The PDK used here is ASAP7 with modified .lib files: the timing, capacitance and power values were changed, while the .lef, .gds and wire RC files are unchanged. All results below are for the modified .lib, and differ from what the original PDK gives.

==> config.mk <==
export PLATFORM = asap7
export DESIGN_NAME = dmem_responder
export DESIGN_NICKNAME = d
export VERILOG_FILES = /design/src/rtl/dmem_responder.sv
export SDC_FILE = /design/constraint.sdc
export NUM_CORES = 1
export LEC_CHECK = 0
export BC_NLDM_LIB_FILES = /design/modified/asap7sc7p5t_AO_RVT_FF_nldm_211120.lib /design/modified/asap7sc7p5t_INVBUF_RVT_FF_nldm_220122.lib /design/modified/asap7sc7p5t_OA_RVT_FF_nldm_211120.lib /design/modified/asap7sc7p5t_SIMPLE_RVT_FF_nldm_211120.lib /design/modified/asap7sc7p5t_SEQ_RVT_FF_nldm_220123.lib
export BUFFER_PORTS_ARGS = -buffer_cell BUFx2_ASAP7_75t_R
export CAP_MARGIN = 20
export CORE_ASPECT_RATIO = 1.75
export CORE_MARGIN = 1.2
export CORE_UTILIZATION = 57
export CORNER = BC
export DETAILED_ROUTE_END_ITERATION = 8
export GPL_TIMING_DRIVEN = 0
export PLACE_DENSITY = 0.81
export SLEW_MARGIN = 20
export SYNTH_ARGS = -nofsm -noshare
export SYNTH_HDL_FRONTEND = slang
export SYNTH_SLANG_ARGS = --single-unit
==> constraint.sdc <==
# times in ps, capacitances in fF
create_clock -name clk -period 295 [get_ports clk]
set_clock_uncertainty 20 [all_clocks]
set_input_delay 14.75 -clock clk [delete_from_list [all_inputs] [get_ports clk]]
set_output_delay 14.75 -clock clk [all_outputs]
set_load 3 [all_outputs]
==> src/rtl/dmem_responder.sv <==
// Word-addressed data memory behind a valid/ready load/store handshake. The response is valid LATENCY cycles after acceptance.
// While a response waits for rsp_ready, all outputs hold and no new request is accepted.
module dmem_responder #(
    parameter int DEPTH   = 32,
    parameter int LATENCY = 1
) (
    input  logic        clk,
    input  logic        reset_n,
    input  logic        req_valid,
    output logic        req_ready,
    input  logic        req_we,
    input  logic [31:0] req_addr,
    input  logic [31:0] req_wdata,
    input  logic [3:0]  req_be,
    output logic        rsp_valid,
    input  logic        rsp_ready,
    output logic [31:0] rsp_rdata,
    output logic        rsp_err
);
    localparam int          IDX_W    = (DEPTH > 1) ? $clog2(DEPTH) : 1;
    localparam logic [31:0] LIMIT    = 32'(4 * DEPTH);
    localparam logic [2:0]  CNT_INIT = 3'(LATENCY - 1);

    typedef enum logic [1:0] {IDLE, WAIT, RESP} state_t;

    state_t      state_q, state_d;
    logic [2:0]  cnt_q, cnt_d;
    logic        we_q, we_d;
    logic [31:0] addr_q, addr_d;
    logic [31:0] wdata_q, wdata_d;
    logic [3:0]  be_q, be_d;
    logic [31:0] rdata_q, rdata_d;
    logic        err_q, err_d;
    logic [31:0] mem_q [DEPTH];

    logic [IDX_W-1:0] idx;
    logic             addr_err;
    logic             access;
    logic             do_write;

    assign idx      = addr_q[IDX_W+1:2];
    assign addr_err = (addr_q[1:0] != 2'b00) || (addr_q >= LIMIT);
    assign access   = (state_q == WAIT) && (cnt_q == 3'd0);
    assign do_write = access && we_q && !addr_err;

    assign req_ready = (state_q == IDLE);
    assign rsp_valid = (state_q == RESP);
    assign rsp_rdata = rdata_q;
    assign rsp_err   = err_q;

    always_comb begin
        state_d = state_q;
        cnt_d   = cnt_q;
        we_d    = we_q;
        addr_d  = addr_q;
        wdata_d = wdata_q;
        be_d    = be_q;
        rdata_d = rdata_q;
        err_d   = err_q;
        case (state_q)
            IDLE: begin
                if (req_valid) begin
                    we_d    = req_we;
                    addr_d  = req_addr;
                    wdata_d = req_wdata;
                    be_d    = req_be;
                    cnt_d   = CNT_INIT;
                    state_d = WAIT;
                end
            end
            WAIT: begin
                if (cnt_q == 3'd0) begin
                    // Stores and faulting accesses return zero data.
                    err_d   = addr_err;
                    rdata_d = (we_q || addr_err) ? 32'h0 : mem_q[idx];
                    state_d = RESP;
                end else begin
                    cnt_d = cnt_q - 3'd1;
                end
            end
            RESP: begin
                if (rsp_ready) begin
                    state_d = IDLE;
                end
            end
            default: state_d = IDLE;
        endcase
    end

    always_ff @(posedge clk or negedge reset_n) begin
        if (!reset_n) begin
            state_q <= IDLE;
            cnt_q   <= 3'd0;
            we_q    <= 1'b0;
            addr_q  <= 32'h0;
            wdata_q <= 32'h0;
            be_q    <= 4'h0;
            rdata_q <= 32'h0;
            err_q   <= 1'b0;
        end else begin
            state_q <= state_d;
            cnt_q   <= cnt_d;
            we_q    <= we_d;
            addr_q  <= addr_d;
            wdata_q <= wdata_d;
            be_q    <= be_d;
            rdata_q <= rdata_d;
            err_q   <= err_d;
        end
    end

    // Array is deliberately unreset; a reset mid-WAIT drops state_q to IDLE so the write never fires.
    always_ff @(posedge clk) begin
        if (do_write) begin
            for (int b = 0; b < 4; b++) begin
                if (be_q[b]) begin
                    mem_q[idx][8*b +: 8] <= wdata_q[8*b +: 8];
                end
            end
        end
    end
endmodule

==> asap7_excerpts/config.mk <==
# Excerpt of asap7/config.mk
# The design's config.mk overrides what is set with ?=.
export DONT_USE_CELLS          = *x1p*_ASAP7* *xp*_ASAP7*
export DONT_USE_CELLS          += SDF* ICG*
export IO_PLACER_H             ?= M4
export IO_PLACER_V             ?= M5
export PLACE_DENSITY ?= 0.60
export MIN_ROUTING_LAYER       ?= M2
export MIN_CLK_ROUTING_LAYER   ?= M4
export MAX_ROUTING_LAYER       ?= M7
==> asap7_excerpts/tech.lef <==
# Excerpt of asap7/lef/asap7_tech_1x_201209.lef
LAYER M2
  TYPE ROUTING ;
  DIRECTION HORIZONTAL ;
  WIDTH 0.018 ;
  PITCH 0.045 0.036 ;
END M2
LAYER M3
  TYPE ROUTING ;
  DIRECTION VERTICAL ;
  PITCH 0.036 ;
  WIDTH 0.018 ;
END M3
LAYER M4
  TYPE ROUTING ;
  DIRECTION HORIZONTAL ;
  PITCH 0.048 ;
  WIDTH 0.024 ;
END M4
LAYER M5
  TYPE ROUTING ;
  DIRECTION VERTICAL ;
  PITCH 0.048 ;
  WIDTH 0.024 ;
END M5
LAYER M6
  TYPE ROUTING ;
  DIRECTION HORIZONTAL ;
  PITCH 0.064 ;
  WIDTH 0.032 ;
END M6
LAYER M7
  TYPE ROUTING ;
  DIRECTION VERTICAL ;
  PITCH 0.064 ;
  WIDTH 0.032 ;
  TYPE ROUTING ;
  DIRECTION VERTICAL ;
END M7
# Excerpt of asap7/lef/asap7sc7p5t_28_R_1x_220121a.lef
SITE asap7sc7p5t
  CLASS CORE ;
  SIZE 0.054 BY 0.270 ;
END asap7sc7p5t
==> asap7_excerpts/setRC.tcl <==
# Excerpt of asap7/setRC.tcl
# kohm/um and fF/um, for estimates until the routed wires are extracted.
set_layer_rc -layer M2 -resistance 4.62311E-02 -capacitance 1.84542E-01
set_layer_rc -layer M3 -resistance 3.63251E-02 -capacitance 1.53955E-01
set_layer_rc -layer M4 -resistance 2.03083E-02 -capacitance 1.89434E-01
set_layer_rc -layer M5 -resistance 1.93005E-02 -capacitance 1.71593E-01
set_layer_rc -layer M6 -resistance 1.18619E-02 -capacitance 1.76146E-01
set_layer_rc -layer M7 -resistance 1.25311E-02 -capacitance 1.47030E-01
set_wire_rc -signal -resistance 3.23151E-02 -capacitance 1.73323E-01
set_wire_rc -clock -resistance 5.13971E-02 -capacitance 1.44549E-01
==> asap7_excerpts/modified/cells.lib <==
/* modified .lib: these are not the original PDK's values */
/* An excerpt, not the whole library; the values are the modified ones that the flow read. Cells:
   for some kinds of gate, the type with the most total area after synthesis of run 1. It also
   covers part of the worst setup path after layout of run 1. Delay tables are given for some arcs
   of that path, cut to the rows and columns near its slews and loads. Of an arc's conditions, only
   those that set its delay on the path are kept. The other tables are samples, cut to their first
   index points. All files have the units and conditions of the first. Everything else is left out.
   */
/* /design/modified/asap7sc7p5t_AO_RVT_FF_nldm_211120.lib (modified) */
library (asap7sc7p5t_AO_RVT_FF_nldm_211120) {
  delay_model : table_lookup;
  capacitive_load_unit (1,ff);
  leakage_power_unit : "1pW";
  time_unit : "1ps";
  voltage_unit : "1V";
  input_threshold_pct_fall : 50;
  input_threshold_pct_rise : 50;
  nom_voltage : 0.77;
  output_threshold_pct_fall : 50;
  output_threshold_pct_rise : 50;
  slew_lower_threshold_pct_fall : 10;
  slew_lower_threshold_pct_rise : 10;
  slew_upper_threshold_pct_fall : 90;
  slew_upper_threshold_pct_rise : 90;
  lu_table_template (delay_template_7x7_x1) {
    variable_1 : input_net_transition;
    variable_2 : total_output_net_capacitance;
  }
  cell (AOI21x1_ASAP7_75t_R) {
    area : 0.11664;
    leakage_power () {
      value : 180.167;
    }
    pin (Y) {
      direction : output;
      function : "(!A1 * !B) + (!A2 * !B)";
      timing () {
        related_pin : "B";
        timing_sense : negative_unate;
        timing_type : combinational;
        when : "(A1 * !A2)";
        cell_fall (delay_template_7x7_x1) {
          index_1 ("10, 20, 40");
          index_2 ("0.72, 1.44, 2.88");
          values ( \
            "9.99251, 12.508, 16.6171", \
            "12.5926, 15.852, 21.0458", \
            "15.9664, 20.2626, 27.2124" \
          );
        }
      }
    }
    pin (A1) {
      direction : input;
      capacitance : 1.2026;
      rise_capacitance : 1.18658;
      fall_capacitance : 1.2026;
    }
    pin (A2) {
      direction : input;
      capacitance : 1.05708;
      rise_capacitance : 1.05617;
      fall_capacitance : 1.05708;
    }
    pin (B) {
      direction : input;
      capacitance : 1.20437;
      rise_capacitance : 1.20437;
      fall_capacitance : 1.20196;
    }
  }
}
/* /design/modified/asap7sc7p5t_INVBUF_RVT_FF_nldm_220122.lib (modified) */
library (asap7sc7p5t_INVBUF_RVT_FF_nldm_211120) {
  lu_table_template (delay_template_7x7_x1) {
    variable_1 : input_net_transition;
    variable_2 : total_output_net_capacitance;
  }
  cell (BUFx2_ASAP7_75t_R) {
    area : 0.0729;
    leakage_power () {
      value : 166.999;
    }
    pin (Y) {
      direction : output;
      function : "A";
    }
    pin (A) {
      direction : input;
      capacitance : 0.611665;
      rise_capacitance : 0.611665;
      fall_capacitance : 0.611308;
    }
  }
  cell (BUFx6f_ASAP7_75t_R) {
    area : 0.1458;
    pin (Y) {
      direction : output;
      function : "A";
      timing () {
        related_pin : "A";
        timing_sense : positive_unate;
        timing_type : combinational;
        cell_fall (delay_template_7x7_x1) {
          index_1 ("10, 20, 40, 80, 160");
          index_2 ("2.88, 5.76, 11.52, 23.04");
          values ( \
            "13.6324, 15.2838, 18.0999, 23.049", \
            "16.7694, 18.4464, 21.2109, 26.1573", \
            "21.2718, 23.0418, 25.9345, 30.9876", \
            "27.5872, 29.512, 32.623, 37.8528", \
            "36.4366, 38.5791, 41.9306, 47.3824" \
          );
        }
      }
    }
    pin (A) {
      direction : input;
      capacitance : 1.41315;
      rise_capacitance : 1.41315;
      fall_capacitance : 1.4094;
    }
  }
  cell (INVx1_ASAP7_75t_R) {
    area : 0.04374;
    leakage_power () {
      value : 66.2109;
    }
    pin (Y) {
      direction : output;
      function : "!A";
      timing () {
        related_pin : "A";
        timing_sense : negative_unate;
        timing_type : combinational;
        cell_rise (delay_template_7x7_x1) {
          index_1 ("5, 10, 20");
          index_2 ("0.72, 1.44, 2.88");
          values ( \
            "9.83279, 13.5716, 20.8927", \
            "12.631, 16.7553, 24.0435", \
            "16.5909, 22.0693, 30.7019" \
          );
        }
      }
    }
    pin (A) {
      direction : input;
      capacitance : 0.499113;
      rise_capacitance : 0.499085;
      fall_capacitance : 0.499113;
    }
  }
}
/* /design/modified/asap7sc7p5t_OA_RVT_FF_nldm_211120.lib (modified) */
library (asap7sc7p5t_OA_RVT_FF_nldm_211120) {
  lu_table_template (delay_template_7x7_x1) {
    variable_1 : input_net_transition;
    variable_2 : total_output_net_capacitance;
  }
  power_lut_template (power_template_7x7_x1) {
    variable_1 : input_transition_time;
    variable_2 : total_output_net_capacitance;
  }
  cell (OA21x2_ASAP7_75t_R) {
    area : 0.10206;
    leakage_power () {
      value : 189.429;
    }
    pin (Y) {
      direction : output;
      function : "(A1 * B) + (A2 * B)";
      timing () {
        related_pin : "A1";
        timing_sense : positive_unate;
        timing_type : combinational;
        cell_rise (delay_template_7x7_x1) {
          index_1 ("5, 10");
          index_2 ("1.44, 2.88");
          values ( \
            "19.4095, 22.55", \
            "21.2232, 24.3643" \
          );
        }
      }
      internal_power () {
        related_pin : "B";
        when : "(!A1 * A2)";
        rise_power (power_template_7x7_x1) {
          index_1 ("5, 10");
          index_2 ("1.44, 2.88");
          values ( \
            "0.143715, 0.150366", \
            "0.13981, 0.146019" \
          );
        }
      }
    }
    pin (A1) {
      direction : input;
      capacitance : 0.445217;
      rise_capacitance : 0.439286;
      fall_capacitance : 0.445217;
    }
    pin (A2) {
      direction : input;
      capacitance : 0.466913;
      rise_capacitance : 0.466913;
      fall_capacitance : 0.466863;
    }
    pin (B) {
      direction : input;
      capacitance : 0.458151;
      rise_capacitance : 0.458151;
      fall_capacitance : 0.453061;
    }
  }
}
/* /design/modified/asap7sc7p5t_SIMPLE_RVT_FF_nldm_211120.lib (modified) */
library (asap7sc7p5t_SIMPLE_RVT_FF_nldm_250407) {
  lu_table_template (delay_template_7x7) {
    variable_1 : input_net_transition;
    variable_2 : total_output_net_capacitance;
  }
  power_lut_template (power_template_7x7) {
    variable_1 : input_transition_time;
    variable_2 : total_output_net_capacitance;
  }
  cell (AND3x1_ASAP7_75t_R) {
    area : 0.08748;
    cell_leakage_power : 144.44;
    leakage_power () {
      value : 144.44;
    }
    pin (Y) {
      direction : output;
      function : "(A * B * C)";
    }
    pin (A) {
      direction : input;
      capacitance : 0.56839;
      rise_capacitance : 0.567607;
      fall_capacitance : 0.56839;
    }
    pin (B) {
      direction : input;
      capacitance : 0.532829;
      rise_capacitance : 0.532829;
      fall_capacitance : 0.52311;
    }
    pin (C) {
      direction : input;
      capacitance : 0.561513;
      rise_capacitance : 0.561513;
      fall_capacitance : 0.551126;
    }
  }
  cell (AND5x2_ASAP7_75t_R) {
    area : 0.2916;
    pin (Y) {
      direction : output;
      function : "(A * B * C * D * E)";
      timing () {
        related_pin : "A";
        timing_sense : positive_unate;
        timing_type : combinational;
        cell_rise (delay_template_7x7) {
          index_1 ("10, 20, 40");
          index_2 ("5.76, 11.52");
          values ( \
            "39.2939, 51.1091", \
            "42.5359, 54.3182", \
            "47.6157, 59.5743" \
          );
        }
      }
    }
    pin (A) {
      direction : input;
      capacitance : 0.945368;
      rise_capacitance : 0.942454;
      fall_capacitance : 0.945368;
    }
    pin (B) {
      direction : input;
      capacitance : 0.903582;
      rise_capacitance : 0.903582;
      fall_capacitance : 0.876603;
    }
    pin (C) {
      direction : input;
      capacitance : 0.931239;
      rise_capacitance : 0.931239;
      fall_capacitance : 0.904026;
    }
    pin (D) {
      direction : input;
      capacitance : 0.902268;
      rise_capacitance : 0.902268;
      fall_capacitance : 0.871958;
    }
    pin (E) {
      direction : input;
      capacitance : 0.892072;
      rise_capacitance : 0.892072;
      fall_capacitance : 0.861728;
    }
  }
  cell (NAND2x1_ASAP7_75t_R) {
    area : 0.08748;
    cell_leakage_power : 95.6599;
    leakage_power () {
      value : 95.6599;
    }
    pin (Y) {
      direction : output;
      function : "(!A) + (!B)";
      internal_power () {
        related_pin : "B";
        rise_power (power_template_7x7) {
          index_1 ("5, 10, 20");
          index_2 ("0.72, 1.44");
          values ( \
            "0.269352, 0.294488", \
            "0.245665, 0.267473", \
            "0.237291, 0.250337" \
          );
        }
      }
    }
    pin (A) {
      direction : input;
      capacitance : 0.809235;
      rise_capacitance : 0.809235;
      fall_capacitance : 0.783983;
    }
    pin (B) {
      direction : input;
      capacitance : 0.810412;
      rise_capacitance : 0.809205;
      fall_capacitance : 0.810412;
    }
  }
  cell (NAND2x2_ASAP7_75t_R) {
    area : 0.1458;
    pin (Y) {
      direction : output;
      function : "(!A) + (!B)";
      timing () {
        related_pin : "A";
        timing_sense : negative_unate;
        timing_type : combinational;
        cell_fall (delay_template_7x7) {
          index_1 ("10, 20, 40");
          index_2 ("5.76, 11.52");
          values ( \
            "15.2895, 23.3492", \
            "17.7011, 26.0703", \
            "21.1438, 30.6977" \
          );
        }
      }
    }
    pin (A) {
      direction : input;
      capacitance : 1.57432;
      rise_capacitance : 1.57432;
      fall_capacitance : 1.52714;
    }
    pin (B) {
      direction : input;
      capacitance : 1.66632;
      rise_capacitance : 1.66346;
      fall_capacitance : 1.66632;
    }
  }
  cell (NOR2x1_ASAP7_75t_R) {
    area : 0.08748;
    cell_leakage_power : 65.1395;
    leakage_power () {
      value : 65.1395;
    }
    pin (Y) {
      direction : output;
      function : "(!A * !B)";
    }
    pin (A) {
      direction : input;
      capacitance : 1.07855;
      rise_capacitance : 1.04222;
      fall_capacitance : 1.07855;
    }
    pin (B) {
      direction : input;
      capacitance : 1.09315;
      rise_capacitance : 1.09315;
      fall_capacitance : 1.09121;
    }
  }
  cell (NOR2x2_ASAP7_75t_R) {
    area : 0.1458;
    pin (Y) {
      direction : output;
      function : "(!A * !B)";
      timing () {
        related_pin : "B";
        timing_sense : negative_unate;
        timing_type : combinational;
        cell_rise (delay_template_7x7) {
          index_1 ("10, 20, 40");
          index_2 ("1.44, 2.88");
          values ( \
            "14.0631, 18.0095", \
            "17.4041, 22.6316", \
            "21.8875, 28.664" \
          );
        }
      }
    }
    pin (A) {
      direction : input;
      capacitance : 2.08723;
      rise_capacitance : 2.01839;
      fall_capacitance : 2.08723;
    }
    pin (B) {
      direction : input;
      capacitance : 2.20431;
      rise_capacitance : 2.20431;
      fall_capacitance : 2.20014;
    }
  }
  cell (OR4x1_ASAP7_75t_R) {
    area : 0.10206;
    cell_leakage_power : 104.484;
    leakage_power () {
      value : 104.484;
    }
    pin (Y) {
      direction : output;
      function : "(A) + (B) + (C) + (D)";
    }
    pin (A) {
      direction : input;
      capacitance : 0.538683;
      rise_capacitance : 0.538683;
      fall_capacitance : 0.537412;
    }
    pin (B) {
      direction : input;
      capacitance : 0.503189;
      rise_capacitance : 0.493758;
      fall_capacitance : 0.503189;
    }
    pin (C) {
      direction : input;
      capacitance : 0.502114;
      rise_capacitance : 0.491726;
      fall_capacitance : 0.502114;
    }
    pin (D) {
      direction : input;
      capacitance : 0.516963;
      rise_capacitance : 0.505669;
      fall_capacitance : 0.516963;
    }
  }
  cell (OR5x1_ASAP7_75t_R) {
    area : 0.11664;
    pin (Y) {
      direction : output;
      function : "(A) + (B) + (C) + (D) + (E)";
      timing () {
        related_pin : "C";
        timing_sense : positive_unate;
        timing_type : combinational;
        cell_fall (delay_template_7x7) {
          index_1 ("5, 10, 20");
          index_2 ("2.88, 5.76");
          values ( \
            "43.0183, 52.6162", \
            "44.0806, 53.6803", \
            "46.1028, 55.7039" \
          );
        }
      }
    }
    pin (A) {
      direction : input;
      capacitance : 0.465219;
      rise_capacitance : 0.465219;
      fall_capacitance : 0.463658;
    }
    pin (B) {
      direction : input;
      capacitance : 0.428432;
      rise_capacitance : 0.419089;
      fall_capacitance : 0.428432;
    }
    pin (C) {
      direction : input;
      capacitance : 0.426789;
      rise_capacitance : 0.416992;
      fall_capacitance : 0.426789;
    }
    pin (D) {
      direction : input;
      capacitance : 0.427122;
      rise_capacitance : 0.416564;
      fall_capacitance : 0.427122;
    }
    pin (E) {
      direction : input;
      capacitance : 0.460552;
      rise_capacitance : 0.449322;
      fall_capacitance : 0.460552;
    }
  }
  cell (TIEHIx1_ASAP7_75t_R) {
    area : 0.04374;
    cell_leakage_power : 1.13295;
    leakage_power () {
      value : 1.13295;
    }
    pin (H) {
      direction : output;
      function : "1";
    }
  }
}
/* /design/modified/asap7sc7p5t_SEQ_RVT_FF_nldm_220123.lib (modified) */
library (asap7sc7p5t_SEQ_RVT_FF_nldm_220123) {
  lu_table_template (delay_template_7x7) {
    variable_1 : input_net_transition;
    variable_2 : total_output_net_capacitance;
  }
  power_lut_template (passive_power_template_7x1) {
    variable_1 : input_transition_time;
  }
  cell (DFFASRHQNx1_ASAP7_75t_R) {
    area : 0.37908;
    pin (QN) {
      direction : output;
      function : "IQN";
      timing () {
        related_pin : "CLK";
        timing_sense : non_unate;
        timing_type : rising_edge;
        cell_rise (delay_template_7x7) {
          index_1 ("5, 10, 20");
          index_2 ("2.88, 5.76, 11.52");
          values ( \
            "50.9359, 61.5817, 79.691", \
            "52.6167, 63.2603, 81.4103", \
            "55.5952, 66.2421, 84.3853" \
          );
        }
      }
    }
    pin (CLK) {
      direction : input;
      capacitance : 0.432711;
      rise_capacitance : 0.432711;
      fall_capacitance : 0.432544;
    }
    pin (D) {
      direction : input;
      capacitance : 0.536149;
      rise_capacitance : 0.536149;
      fall_capacitance : 0.533639;
    }
    pin (RESETN) {
      direction : input;
      capacitance : 0.690502;
      rise_capacitance : 0.690502;
      fall_capacitance : 0.688261;
    }
    pin (SETN) {
      direction : input;
      capacitance : 1.00144;
      rise_capacitance : 0.999415;
      fall_capacitance : 1.00144;
    }
    ff (IQN,IQNN) {
      clear : "!SETN";
      clocked_on : "CLK";
      next_state : "!D";
      preset : "!RESETN";
    }
  }
  cell (DFFHQNx1_ASAP7_75t_R) {
    area : 0.2916;
    leakage_power () {
      value : 349.619;
    }
    pin (QN) {
      direction : output;
      function : "IQN";
    }
    pin (CLK) {
      direction : input;
      capacitance : 0.448929;
      rise_capacitance : 0.445006;
      fall_capacitance : 0.448929;
      internal_power () {
        when : "(!D * !QN)";
        fall_power (passive_power_template_7x1) {
          index_1 ("5, 10, 20");
          values ( \
            "0.744537, 0.738527, 0.733178" \
          );
        }
      }
    }
    pin (D) {
      direction : input;
      capacitance : 0.534361;
      rise_capacitance : 0.534361;
      fall_capacitance : 0.53256;
    }
    ff (IQN,IQNN) {
      clocked_on : "CLK";
      next_state : "!D";
    }
  }
}
# results with the modified .lib
; Word-level counts from Yosys, hierarchy flattened
; Memories as Yosys holds them, arrays and structs flattened.
; Cells that the tools add are included.
[classes]
n_addsub = 1
order_cmp = 1
eq_ne = 6
muxes = 20
n_reduce_logical = 14
[op_table]
columns = operator, n
row1 = >= comparator 32 x 8 -> 1 bit (second input constant), 1
row2 = two-way mux 32 bit, 1
row3 = two-way mux 1 bit, 12
row4 = two-way mux 2 bit, 3
row5 = two-way mux 3 bit, 2
row6 = one-hot mux 2 bit (3 select lines), 1
row7 = one-hot mux 3 bit (2 select lines), 1
row8 = AND reduction 3 bit, 2
row9 = != test 2 x 1 -> 1 bit (second input constant), 2
row10 = != test 2 bit (second input constant), 2
row11 = AND reduction 2 bit, 2
row12 = nonzero test 2 bit, 2
row13 = logical AND 1 bit, 3
row14 = logical NOT 3 bit, 1
row15 = subtractor 3 x 1 -> 3 bit (second input constant), 1
row16 = == test 2 x 1 -> 1 bit (second input constant), 1
row17 = == test 2 bit (second input constant), 1
row18 = logical NOT 2 bit, 1
row19 = logical OR 1 bit, 2
row20 = logical NOT 1 bit, 1
[totals]
reg_bits = 107
ram_bits = 1024
inputBits = 73
output_inout_bits = 35
wordCells = 51
mem_count = 1
[memory_table]
columns = name, words, width, read_ports, rd_clocked_by_memory_dff, wr, line_no
row1 = mem_q, 32, 32, 1, 0, 1, 34  ; logic [31:0] mem_q [DEPTH];

; Logic depth before layout (Yosys ltp)
; Gate-level depths: netlist of run 1.
[depth]
word_depth = 6
depth_mapped = 11
ltp_nobuf = 6

; Least setup slack after synthesis of run 1
; No wires, ideal clock.
[synth_path]
path_type = register to register
from = reg addr_q[22]
to = mem mem_q[10][21]
setup_ps = 16.7
t_arrival_ps = 270.1
t_required_ps = 258.3
slack_ps = -11.8
path_stages_with_launch = 11
path_buffers = 4
synth_period_minus_slack_ps = 306.8
path_cell_list = DFFASRHQNx1 -> AND4x1 -> AND5x1 -> NAND2x2 -> BUFx6f -> BUFx3 -> OR5x1 -> BUFx3 -> BUFx6f -> NAND2x1 -> OA21x2
[synth_between]
elab_chain_cells = 6
[synth_lines]
columns = item, line_no
row1 = start: declaration, 29  ; logic [31:0] addr_q, addr_d;
row2 = start signal: assignment, 104  ; addr_q <= addr_d;
row3 = >= comparator 32 x 8 -> 1 bit, 42  ; assign addr_err = (addr_q[1:0] != 2'b00) || (addr_q >= LIMIT);
row4 = logical OR 1 bit, 42
row5 = logical NOT 1 bit, 44  ; assign do_write = access && we_q && !addr_err;
row6 = logical AND 1 bit, 44
row7 = two-way mux 1 bit, 114  ; if (do_write) begin
row8 = two-way mux 1 bit (not written as such), 117  ; mem_q[idx][8*b +: 8] <= wdata_q[8*b +: 8];
row9 = end: declaration, 34
; No other way between the ends.

; Worst setup path after layout of run 1
[layout_path]
from = reg addr_q[31]
to = mem mem_q[7][17]
; Same word-level chain as after synthesis.

; The excerpt's cells in the synthesized netlist of run 1
[synth_cells_by_type]
columns = cell, n, total_area_um2
row1 = DFFHQNx1, 1024, 298.598
row2 = NAND2x1, 1204, 105.326
row3 = OA21x2, 678, 69.197
row4 = AOI21x1, 351, 40.941
row5 = DFFASRHQNx1, 107, 40.562
row6 = BUFx2, 367, 26.754
row7 = INVx1, 558, 24.407
row8 = NOR2x1, 232, 20.295
row9 = AND3x1, 206, 18.021
row10 = OR4x1, 170, 17.350
row11 = OR5x1, 109, 12.714
row12 = BUFx6f, 39, 5.686
row13 = NAND2x2, 18, 2.624
row14 = NOR2x2, 1, 0.146
row15 = TIEHIx1, 1, 0.044
row16 = types not in the excerpt (16), 896, 94.712
row17 = total, 5961, 777.376

; Worst setup path after layout of run 1, arc by arc
; With extracted wires. A load is pins plus wire; the timer also models wire resistance, so a delay can differ from the table's value at that load.
[layout_launch]
path_type = register to register
launch_clk_at_ps = 77.5
[layout_path_arcs]
columns = cell, pins, edge_in_out, input_wire_delay_ps, input_transition_ps, output_load_fF, cell_delay_ps, t_out_ps
row1 = DFFASRHQNx1, CLK to QN, rise to rise, 0.0, 17.2, 3.71, 57.7, 135.2
row2 = AND4x1, A to Y, rise to rise, 0.5, 36.3, 2.34, 41.2, 176.9
row3 = AND5x2, A to Y, rise to rise, 0.6, 27.1, 5.08, 42.5, 219.9
row4 = NAND2x2, A to Y, rise to fall, 1.3, 31.3, 8.96, 22.7, 244.0
row5 = BUFx6f, A to Y, fall to fall, 4.0, 41.4, 8.85, 24.4, 272.4
row6 = BUFx6f, A to Y, fall to fall, 0.8, 13.3, 6.73, 16.4, 289.5
row7 = BUFx6f, A to Y, fall to fall, 0.5, 10.2, 4.93, 14.6, 304.6
row8 = OR5x1, C to Y, fall to fall, 0.5, 8.4, 3.85, 46.4, 351.5
row9 = BUFx6f, A to Y, fall to fall, 1.4, 33.3, 18.13, 25.1, 378.0
row10 = NOR2x2, B to Y, fall to rise, 4.4, 25.9, 1.32, 18.2, 400.6
row11 = AOI21x1, B to Y, rise to fall, 0.1, 39.4, 0.89, 16.9, 417.6
[layout_path_end]
t_arrival_ps = 417.7
t_required_ps = 343.2
slack_ps = -74.5

# results with the modified .lib
==> out/results.txt, run 1 <==
RR Startpoint -> addr_q[31]
Comb pwr share -> 40.0%
Chip width -> 30.3 µm
Crit-path slowest cell -> DFFASRHQNx1
CP required -> 343 ps
Run status -> complete, but fails checks
Placement Rows -> 180
Simple-gate portion of the synthesized area -> 23.7%
Clock tree sinks -> 1131
H-tree depth -> 2
Largest stage delay, worst path -> 58 ps
Fmax -> 2710 MHz
Initial DRT Pass Iterations -> 6
Share of cells above drive strength 1 -> 45.4%
Syn Area/Cell -> 0.130 µm²
Final-layout fill cell count -> 5986
CTS buffer count -> 45
Post-DP HPWL -> 19300 µm
Vias -> 65000
Most frequent cell on the critical path -> BUFx6f
IO buf count -> 107
Cells along the critical path -> AND4x1 > AND5x2 > NAND2x2 > BUFx6f > BUFx6f > BUFx6f > OR5x1 > BUFx6f > NOR2x2 > AOI21x1
Post-synth top flop -> DFFHQNx1
Io pins -> 108
Final nets -> 7131
Final setup viols -> 1059
Setup TNS -> -56229 ps
Async set-reset flop share out of synthesis -> 9.46%
Worst vdd ir -> 9930 µV
XOR/XNOR Fraction of Synth Area -> 0%
Clock transition at path regs -> 21 ps
Synth Register Bits -> 1131
Sequential group share of total power -> 37.6%
Final Cell Area -> 931 µm²
Reg2reg setup slack -> -75 ps
Routed len/inst -> 3.73 µm
Slew headroom -> 57.5%
Synth Cell Area -> 777 µm²
Failing checks -> negative setup slack
Switching share of power -> 40.3%
Compound-Gate Fraction of Synth Area -> 23.2%
Largest family of logic cells by synthesized area -> simple AND/OR/NAND/NOR gates
CP max FO -> 8
CTS root buf -> BUFx16f
Global Route Usage Sum -> 20.0%
Post-DP Area -> 805 µm²
RSZ-0062 raised after global routing -> yes
Crit Path Class -> reg -> reg
DRC errors left -> 0
Pleak -> 1360 nW
Initial DRC Count -> 1614
Path depth of the worst reg2reg path -> 10
Pin count of the biggest net entering global routing -> 51
Fin crit share -> 125%
Synth cell types -> 31
Total power -> 17.2 mW
Synth warnings -> 1
Die area -> 1550 µm²
Min cycle time layout -> 370 ps
Post-Synthesis Cells -> 5961
Sequential fraction of the synthesis area -> 43.6%
Core Region -> 1350 µm²
Crit. End Element -> flop
Die H -> 51.3 µm
Routed WL -> 28200 µm
Area growth, synth to finish -> 19.7%
Final hold slack -> 4.81 ps
Max-slew violation count -> 0
Worst Path Arrival -> 418 ps
Clock Latency Late Sink -> 80 ps
Fin. Hold Viols -> 0
CTS tree -> built
Internal -> 10.3 mW
Switching power total -> 6.94 mW
Post-route setup slack -> -74.5 ps
Overflow after GRT -> 0
HP Class -> in -> async
First-pass GRT wire length -> 36500 µm
Initial core utilization -> 57.4%
Clock share of power -> 22.4%
Vias in the first global route -> 53700
PD cells -> 18500 nW/µm²
R2r endpoint -> mem_q[7][17]
Worst-Margin Slew -> 136 ps
Antenna diodes -> 0
Final ANT Viol Nets -> 0
Longest Clk Path Bufs -> 3
Final RePlAce weighted congestion -> 0.738
Adder-cell share of the synthesized area -> 0%
Startpoint types -> flop
Max Cap Violations -> 0
Vias per inst -> 8.62
-- critical path, delay by kind of cell (launching register included) --
family | cells | cell delay, ps
AO/OA/AOI/OAI | 1 | 17
flip-flops | 1 | 58
buffers and inverters | 4 | 80
AND/OR/NAND/NOR | 5 | 171
-- cell usage in the layout, fill, tap and decap left out, drive strengths merged, types with 109 or more instances in the layout --
| master | count |
|---|---|
| OR5 | 109 |
| BUF | 1564 |
| AND3 | 206 |
| OA21 | 678 |
| NAND2 | 1224 |
| INV | 617 |
| OA211 | 512 |
| OR4 | 170 |
| AOI21 | 351 |
| NOR2 | 233 |
| DFFHQN | 1024 |
-- layer usage --
metal / routed length (µm) / vias up / track usage (%)
M1: - / 22000 / -
M2: 6740 / 34500 / 35.7
M3: 14100 / 6761 / 43.9
M4: 3960 / 1483 / 5.14
M5: 3140 / 130 / 12.9
M6: 99 / 58 / 0.0552
M7: 158 / - / 0.142
-- registers in the layout (all words and copies together), names as in the netlist --
signal	cells
addr_q	32
we_q	1
cnt_q	3
rsp_err	1
wdata_q	32
be_q	4
state_q	2
mem_q	1024
rsp_rdata	32
-- cell usage after synthesis, drive strengths merged, types with 19 or more instances --
cell	n	share of area, %
OR4	170	2.2
AND4	19	0.25
OA211	512	7.7
AO21	72	0.81
AND3	206	2.3
AO32	32	0.48
NOR2	233	2.6
DFFASRHQN	107	5.2
OR2	25	0.28
NAND2	1222	14
DFFHQN	1024	38
AOI21	351	5.3
OA21	678	8.9
BUF	569	6.1
INV	593	3.4
OR5	109	1.6
-- how the worst max path moves through the flow --
stage | start | end | slack (ps) | cells past startpoint
6_report | addr_q[31] | mem_q[7][17] | -75 | 10
5_1_grt | addr_q[31] | mem_q[17][6] | -72 | 11
4_1_cts | addr_q[6] | rsp_rdata[0] | -47 | 8
3_5_place_dp | addr_q[6] | rsp_rdata[0] | -109 | 7
3_3_place_gp | addr_q[6] | rsp_rdata[0] | -109 | 7
2_1_floorplan | addr_q[23] | mem_q[11][21] | -7 | 10
-- what timing repair did --
action	CTS	global route
gates cloned	7	43
pin swaps	97	121
hold buffers	467	0
setup buffers	53	278
setup endpoints to repair	1056	1060
hold endpoints to repair	181	0
resized for setup	216	606
-- logic make-up (layout without fill, tap and decap cells) --
family                 Yosys count  in the layout
other                            1            107
DFF                           1131           1131
and+or+nand+nor               2020           2023
buffers and inverters         1162           2184
AOI/OAI and AO/OA             1647           1647
-- cell type report --
class	count	area, µm²	share of cell area [%]
buffer	556	58.2	6.25
clock buffer	54	20.5	2.21
clock inverter	27	2.55	0.274
inverter	593	26.7	2.87
multi-input combinational	3670	386	41.5
sequential	1131	339	36.4
tap	451	13.2	1.41
tie	107	4.68	0.503
timing repair buffer	954	79.8	8.57
-- per-stage QoR --
step	worst slack, ps	instances	utilization, %
after floorplan	-7.00	6067	-
after CTS	-47.2	7233	64.6
after global placement	-109	6625	59.4
after global routing	-71.6	7543	68.7
after detailed placement	-109	6627	59.4
final	-74.5	7543	68.7
-- power groups by stage --
stage / Clock, mW / Combinational (mW) / Sequential [mW]
2_1_floorplan: 0 / 3.75 / 6.50
3_3_place_gp: 0 / 5.68 / 6.64
3_5_place_dp: 0 / 5.70 / 6.64
4_1_cts: 3.77 / 6.18 / 6.42
5_1_grt: 3.92 / 6.82 / 6.44
6_report: 3.86 / 6.89 / 6.46
No activity file was read; power rests on OpenSTA's default activity.
==> run 2, diff against run 1 <==
--- a/config.mk
+++ b/config.mk
@@ -6,15 +6,15 @@
 export NUM_CORES = 1
 export LEC_CHECK = 0
 export BC_NLDM_LIB_FILES = /design/modified/asap7sc7p5t_AO_RVT_FF_nldm_211120.lib /design/modified/asap7sc7p5t_INVBUF_RVT_FF_nldm_220122.lib /design/modified/asap7sc7p5t_OA_RVT_FF_nldm_211120.lib /design/modified/asap7sc7p5t_SIMPLE_RVT_FF_nldm_211120.lib /design/modified/asap7sc7p5t_SEQ_RVT_FF_nldm_220123.lib
-export BUFFER_PORTS_ARGS = -buffer_cell BUFx2_ASAP7_75t_R
 export CAP_MARGIN = 20
 export CORE_ASPECT_RATIO = 1.75
 export CORE_MARGIN = 1.2
-export CORE_UTILIZATION = 57
+export CORE_UTILIZATION = 35
 export CORNER = BC
 export DETAILED_ROUTE_END_ITERATION = 8
+export DONT_BUFFER_PORTS = 1
 export GPL_TIMING_DRIVEN = 0
-export PLACE_DENSITY = 0.81
+export PLACE_DENSITY = 0.55
 export SLEW_MARGIN = 20
 export SYNTH_ARGS = -nofsm -noshare
 export SYNTH_HDL_FRONTEND = slang
==> constraint.sdc (replaced) <==
# times in ps, capacitances in fF
create_clock -name clk -period 295 [get_ports clk]
set_clock_uncertainty 20 [all_clocks]
set_input_delay 0 -clock clk [delete_from_list [all_inputs] [get_ports clk]]
set_output_delay 0 -clock clk [all_outputs]
set_load 3 [all_outputs]
# results with the modified .lib
==> run 2 against run 1 <==
Against the previous run: the run still ends with negative setup slack unresolved; non-clock buffer count grew 14; register-to-register slack better by 6 ps; final cell count is 1.9% higher; setup slack improved by 5.7 ps; critical path type unchanged.
==> out/results.txt, run 2 (synthesis gave the netlist of run 1 again) <==
Max reg flops -> 1024
IO buf count -> 0
RSZ-0062 raised after global routing -> yes
Initial core utilization -> 35.2%
Initial DRT Pass Iterations -> 4
Crit-path slowest cell -> DFFASRHQNx1
Antenna diodes -> 0
Pin count of the biggest net entering global routing -> 86
Worst vdd ir -> 10500 µV
Routed WL -> 31200 µm
Area growth, synth to finish -> 20.2%
Setup TNS -> -47887 ps
Failing checks -> negative setup slack
Clock tree sinks -> 1131
Worst Path Arrival -> 415 ps
Max-slew violation count -> 0
Routed len/inst -> 4.06 µm
CTS buffer count -> 49
Overflow after GRT -> 0
Crit Path Class -> reg -> reg
Run status -> complete, but fails checks
Max Cap Violations -> 0
Io pins -> 108
Pleak -> 1360 nW
Die area -> 2460 µm²
Final ANT Viol Nets -> 0
Final Cell Area -> 935 µm²
Chip width -> 38.0 µm
Cells along the critical path -> AND4x1 > AND5x1 > NAND2x2 > BUFx6f > BUFx6f > BUFx6f > OR5x1 > BUFx3 > BUFx6f > NAND2x2 > OA21x2
Share of cells above drive strength 1 -> 44.8%
Most frequent cell on the critical path -> BUFx6f
Vias -> 63600
Worst-Margin Slew -> 225 ps
CTS root buf -> BUFx16f
Die H -> 64.7 µm
Global Route Usage Sum -> 14.5%
CTS tree -> built
Final setup viols -> 1056
PD cells -> 19000 nW/µm²
Largest stage delay, worst path -> 54 ps
Clock transition at path regs -> 20 ps
Slew headroom -> 29.8%
DRC errors left -> 0
HP Class -> in -> reg
Post-DP Area -> 800 µm²
Final RePlAce weighted congestion -> 0.704
Commonest non-fill, non-tap cells in the layout -> DFFHQNx1, NAND2x1, BUFx2, OA21x2, INVx1
Register bank with the most flops -> mem_q
Initial DRC Count -> 1225
H-tree depth -> 2
Fin crit share -> 123%
Fin. Hold Viols -> 0
Vias per inst -> 8.27
Longest Clk Path Bufs -> 3
Crit. End Element -> flop
Final hold slack -> 12.9 ps
Finished Layout Cells -> 7688
Placed cells -> 6644
Post-DP HPWL -> 22600 µm
Vias in the first global route -> 53300
Total power -> 17.7 mW
Clock Latency Late Sink -> 84 ps
Final nets -> 7147
CP required -> 346 ps
Post-route setup slack -> -68.8 ps
First-pass GRT wire length -> 40800 µm
Placement Rows -> 230
CP max FO -> 6
Most common cell after layout, fill and taps aside -> DFFHQNx1
Startpoint types -> flop
Core Region -> 2210 µm²
Min cycle time layout -> 364 ps
Fmax -> 2750 MHz
run 2: cell type report:
type	count	area, µm²
Clock inverter	35	4.01
Tap cell	576	16.8
Timing Repair Buffer	966	81.6
Multi-Input combinational cell	3668	382
Buffer	558	58.3
Tie cell	107	4.68
Fill cell	10700	1270
Inverter	593	26.7
Sequential cell	1131	339
Clock buffer	54	21.8
run 2: worst paths after layout:
| path | slack (ps) | end | start | depth (start not counted) |
|---|---|---|---|---|
| min in group asynchronous | 15 | addr_q[19] | reset_n | 10 |
| min | 13 | addr_q[5] | req_addr[5] | 9 |
| max reg2reg | -69 | mem_q[9][6] | addr_q[16] | 11 |
| max in group asynchronous | 136 | rsp_rdata[29] | reset_n | 11 |
| min reg2reg | 22 | mem_q[20][17] | mem_q[20][17] | 1 |
| max | -69 | mem_q[9][6] | addr_q[16] | 11 |
run 2: critical path: cells and delay by family (launching register included):
| family | cells | cell delay [ps] |
|---|---|---|
| AND/OR/NAND/NOR | 5 | 151 |
| buffers and inverters | 5 | 98 |
| flip-flops | 1 | 54 |
| AO/OA/AOI/OAI | 1 | 21 |
run 2: power breakdown:
| group | internal (mW) | switching (mW) | total (mW) |
|---|---|---|---|
| logic | 2.33 | 4.79 | 7.12 |
| clock network | 2.14 | 1.97 | 4.11 |
| registers | 6.03 | 0.451 | 6.48 |
| total | 10.5 | 7.21 | 17.7 |
run 2: per-layer routing:
| metal | share of wire [%] | routed length, µm | global-route usage (%) |
|---|---|---|---|
| M7 | 0.51 | 158 | 0.501 |
| M6 | 0.13 | 41 | 0.0630 |
| M5 | 7.0 | 2180 | 6.38 |
| M4 | 8.1 | 2520 | 2.80 |
| M3 | 54 | 16800 | 33.6 |
| M2 | 30 | 9460 | 26.8 |
run 2: timing repair:
action | in CTS | in global routing
resized for setup | 420 | 357
hold buffers | 700 | 0
pin swaps | 175 | 95
endpoints found under the setup margin | 1056 | 1061
cloned | 25 | 14
hold endpoints to repair | 181 | 0
setup buffers | 133 | 97
run 2: through the flow:
| stage | setup WS, ps | utilization (%) |
|---|---|---|
| 2_1_floorplan | -7.00 | - |
| 3_3_place_gp | -145 | 36.2 |
| 3_5_place_dp | -141 | 36.3 |
| 4_1_cts | -65.9 | 41.1 |
| 5_1_grt | -71.4 | 42.4 |
| 6_report | -68.8 | 42.4 |
==> run 3, diff against run 2 <==
--- a/config.mk
+++ b/config.mk
@@ -14,7 +14,7 @@
 export DETAILED_ROUTE_END_ITERATION = 8
 export DONT_BUFFER_PORTS = 1
 export GPL_TIMING_DRIVEN = 0
-export PLACE_DENSITY = 0.55
+export PLACE_DENSITY_LB_ADDON = 0.15
 export SLEW_MARGIN = 20
 export SYNTH_ARGS = -nofsm -noshare
 export SYNTH_HDL_FRONTEND = slang
# results with the modified .lib
==> run 3 against run 2 <==
Against the previous run: the flow still finishes with violations (negative setup slack); sequential power is essentially flat; via count down 0.72%; setup slack improved by 0.21 ps; clock-buffer cell count grew 5; first-iteration DRC count up 10%; fmax about the same; utilization decreased by 0.96 points; sequential share of layout area is 0.84 points higher; clock power grew 2%; combinational power is 3% higher; largest cell class unchanged; highest routed layer unchanged.
==> out/results.txt, run 3 (synthesis gave the netlist of run 1 again) <==
Fin. Hold Viols -> 0
Overflow after GRT -> 0
Placement Rows -> 230
Max-slew violation count -> 0
Vias -> 63100
Final RePlAce weighted congestion -> 0.666
Startpoint types -> flop
Post-DP HPWL -> 23000 µm
Register bank with the most flops -> mem_q
Max Cap Violations -> 0
Comb pwr share -> 40.6%
Clock share of power -> 23.3%
Worst-Margin Slew -> 271 ps
Clock Latency Late Sink -> 84 ps
Share of cells above drive strength 1 -> 42.2%
Die area -> 2460 µm²
Final nets -> 7059
Reg2reg setup slack -> -69 ps
Initial DRC Count -> 1352
DR WL M3 -> 17400 µm
M4 routed WL -> 2420 µm
Clock tree sinks -> 1131
Pre-CTS WS -> -138 ps
Post-DP Area -> 800 µm²
RSZ-0062 raised after global routing -> yes
Chip width -> 38.0 µm
Commonest non-fill, non-tap cells in the layout -> NAND2x1, DFFHQNx1, BUFx2, OA21x2, INVx1
Fmax -> 2750 MHz
RR Startpoint -> addr_q[24]
Vias in the first global route -> 52500
Final ANT Viol Nets -> 0
Area growth, synth to finish -> 17.5%
Core Region -> 2210 µm²
Final Cell Area -> 914 µm²
IO buf count -> 0
WHS Endpoint -> wdata_q[29]
Routed WL -> 31700 µm
Internal -> 10.7 mW
Path depth of the worst reg2reg path -> 10
Max reg flops -> 1024
CTS tree -> built
First-pass GRT wire length -> 41100 µm
Switching share of power -> 40.5%
Pin count of the biggest net entering global routing -> 63
R2r endpoint -> mem_q[13][30]
Clock transition at path regs -> 18 ps
CP max FO -> 7
Die H -> 64.7 µm
DRC errors left -> 0
Final-layout fill cell count -> 10600
Run status -> complete, but fails checks
Min cycle time layout -> 364 ps
CP required -> 343 ps
Slew headroom -> 15.4%
Fin crit share -> 123%
Switching power total -> 7.29 mW
Routed len/inst -> 4.17 µm
CTS buffer count -> 48
Worst Path Arrival -> 411 ps
M2 wire length -> 10000 µm
Global Route Usage Sum -> 14.7%
Sequential group share of total power -> 36.0%
Final setup viols -> 1057
Top Layer Used -> M7
Longest Clk Path Bufs -> 3
Post-route setup slack -> -68.6 ps
Crit. End Element -> flop
Failing checks -> negative setup slack
Worst hold stages -> 10
Initial core utilization -> 35.2%
Pleak -> 1280 nW
Initial DRT Pass Iterations -> 5
CTS root buf -> BUFx16f
Io pins -> 108
Crit Path Class -> reg -> reg
Antenna diodes -> 0
Vias per inst -> 8.30
Most common cell after layout, fill and taps aside -> NAND2x1
HP Class -> in -> reg
Final hold slack -> 12.8 ps
H-tree depth -> 2
Min-Delay Startpoint -> req_wdata[29]
Worst vdd ir -> 8590 µV
PD cells -> 19700 nW/µm²
## run 3: through the flow
stage | util [%] | TNS [ps] | std cells | power (mW)
after floorplan | - | -855 | 6067 | 10.2
after global placement | 36.2 | -44258 | 6643 | 12.8
after detailed placement | 36.2 | -45396 | 6643 | 12.8
after CTS | 40.7 | -40792 | 7529 | 17.5
after global routing | 41.4 | -50421 | 7599 | 18.1
final | 41.4 | -50902 | 7599 | 18.0
## run 3: worst max path at each step
| stage | from | endpoint | cells after the start |
|---|---|---|---|
| global placement | addr_q[6] | rsp_rdata[0] | 7 |
| global route | addr_q[29] | mem_q[9][6] | 10 |
| finish | addr_q[24] | mem_q[13][30] | 10 |
| floorplan | addr_q[23] | mem_q[11][21] | 10 |
| CTS | addr_q[2] | rsp_rdata[0] | 8 |
| detailed placement | addr_q[6] | rsp_rdata[0] | 7 |
## run 3: repair_timing
action                                 4_1_cts  5_1_grt
gates cloned                                 8       11
hold buffers                               707        0
endpoints found under the hold margin      181        0
pin swaps                                  103       92
setup endpoints to repair                 1056     1057
setup buffers                               87       63
## run 3: critical path, cell delays in order, from the launching register on
cell and delay, ps:
DFFASRHQNx1 55, AND4x1 36, AND5x1 41, NAND2x2 23, BUFx6f 25, BUFx6f 16, OR5x1 44, BUFx6f 21
BUFx12f 18, NAND2x1 9, OA21x2 21
## run 3: cell type report
type / instances / area, µm² / share of cell area [%]
multi-input combinational: 3667 / 374 / 40.9
buffer: 562 / 56.4 / 6.18
clock buffer: 59 / 22.9 / 2.51
tie: 107 / 4.68 / 0.512
inverter: 593 / 26.7 / 2.92
tap: 576 / 16.8 / 1.84
timing repair buffer: 876 / 70.3 / 7.69
sequential: 1131 / 339 / 37.1
clock inverter: 28 / 2.57 / 0.281
## run 3: per-layer routing
metal  vias up  track usage (%)
M1       21900                -
M2       36500             27.9
M3        4154             34.6
M4         557             2.82
M5          29             5.27
M6          16           0.0403
M7           -            0.216
## run 3: power groups by stage
| stage | logic [mW] | registers, mW | clock network, mW |
|---|---|---|---|
| finish | 7.30 | 6.48 | 4.19 |
| global route | 7.32 | 6.47 | 4.33 |
| CTS | 6.82 | 6.47 | 4.19 |
| detailed placement | 6.10 | 6.68 | 0 |
| global placement | 6.11 | 6.68 | 0 |
| floorplan | 3.75 | 6.50 | 0 |
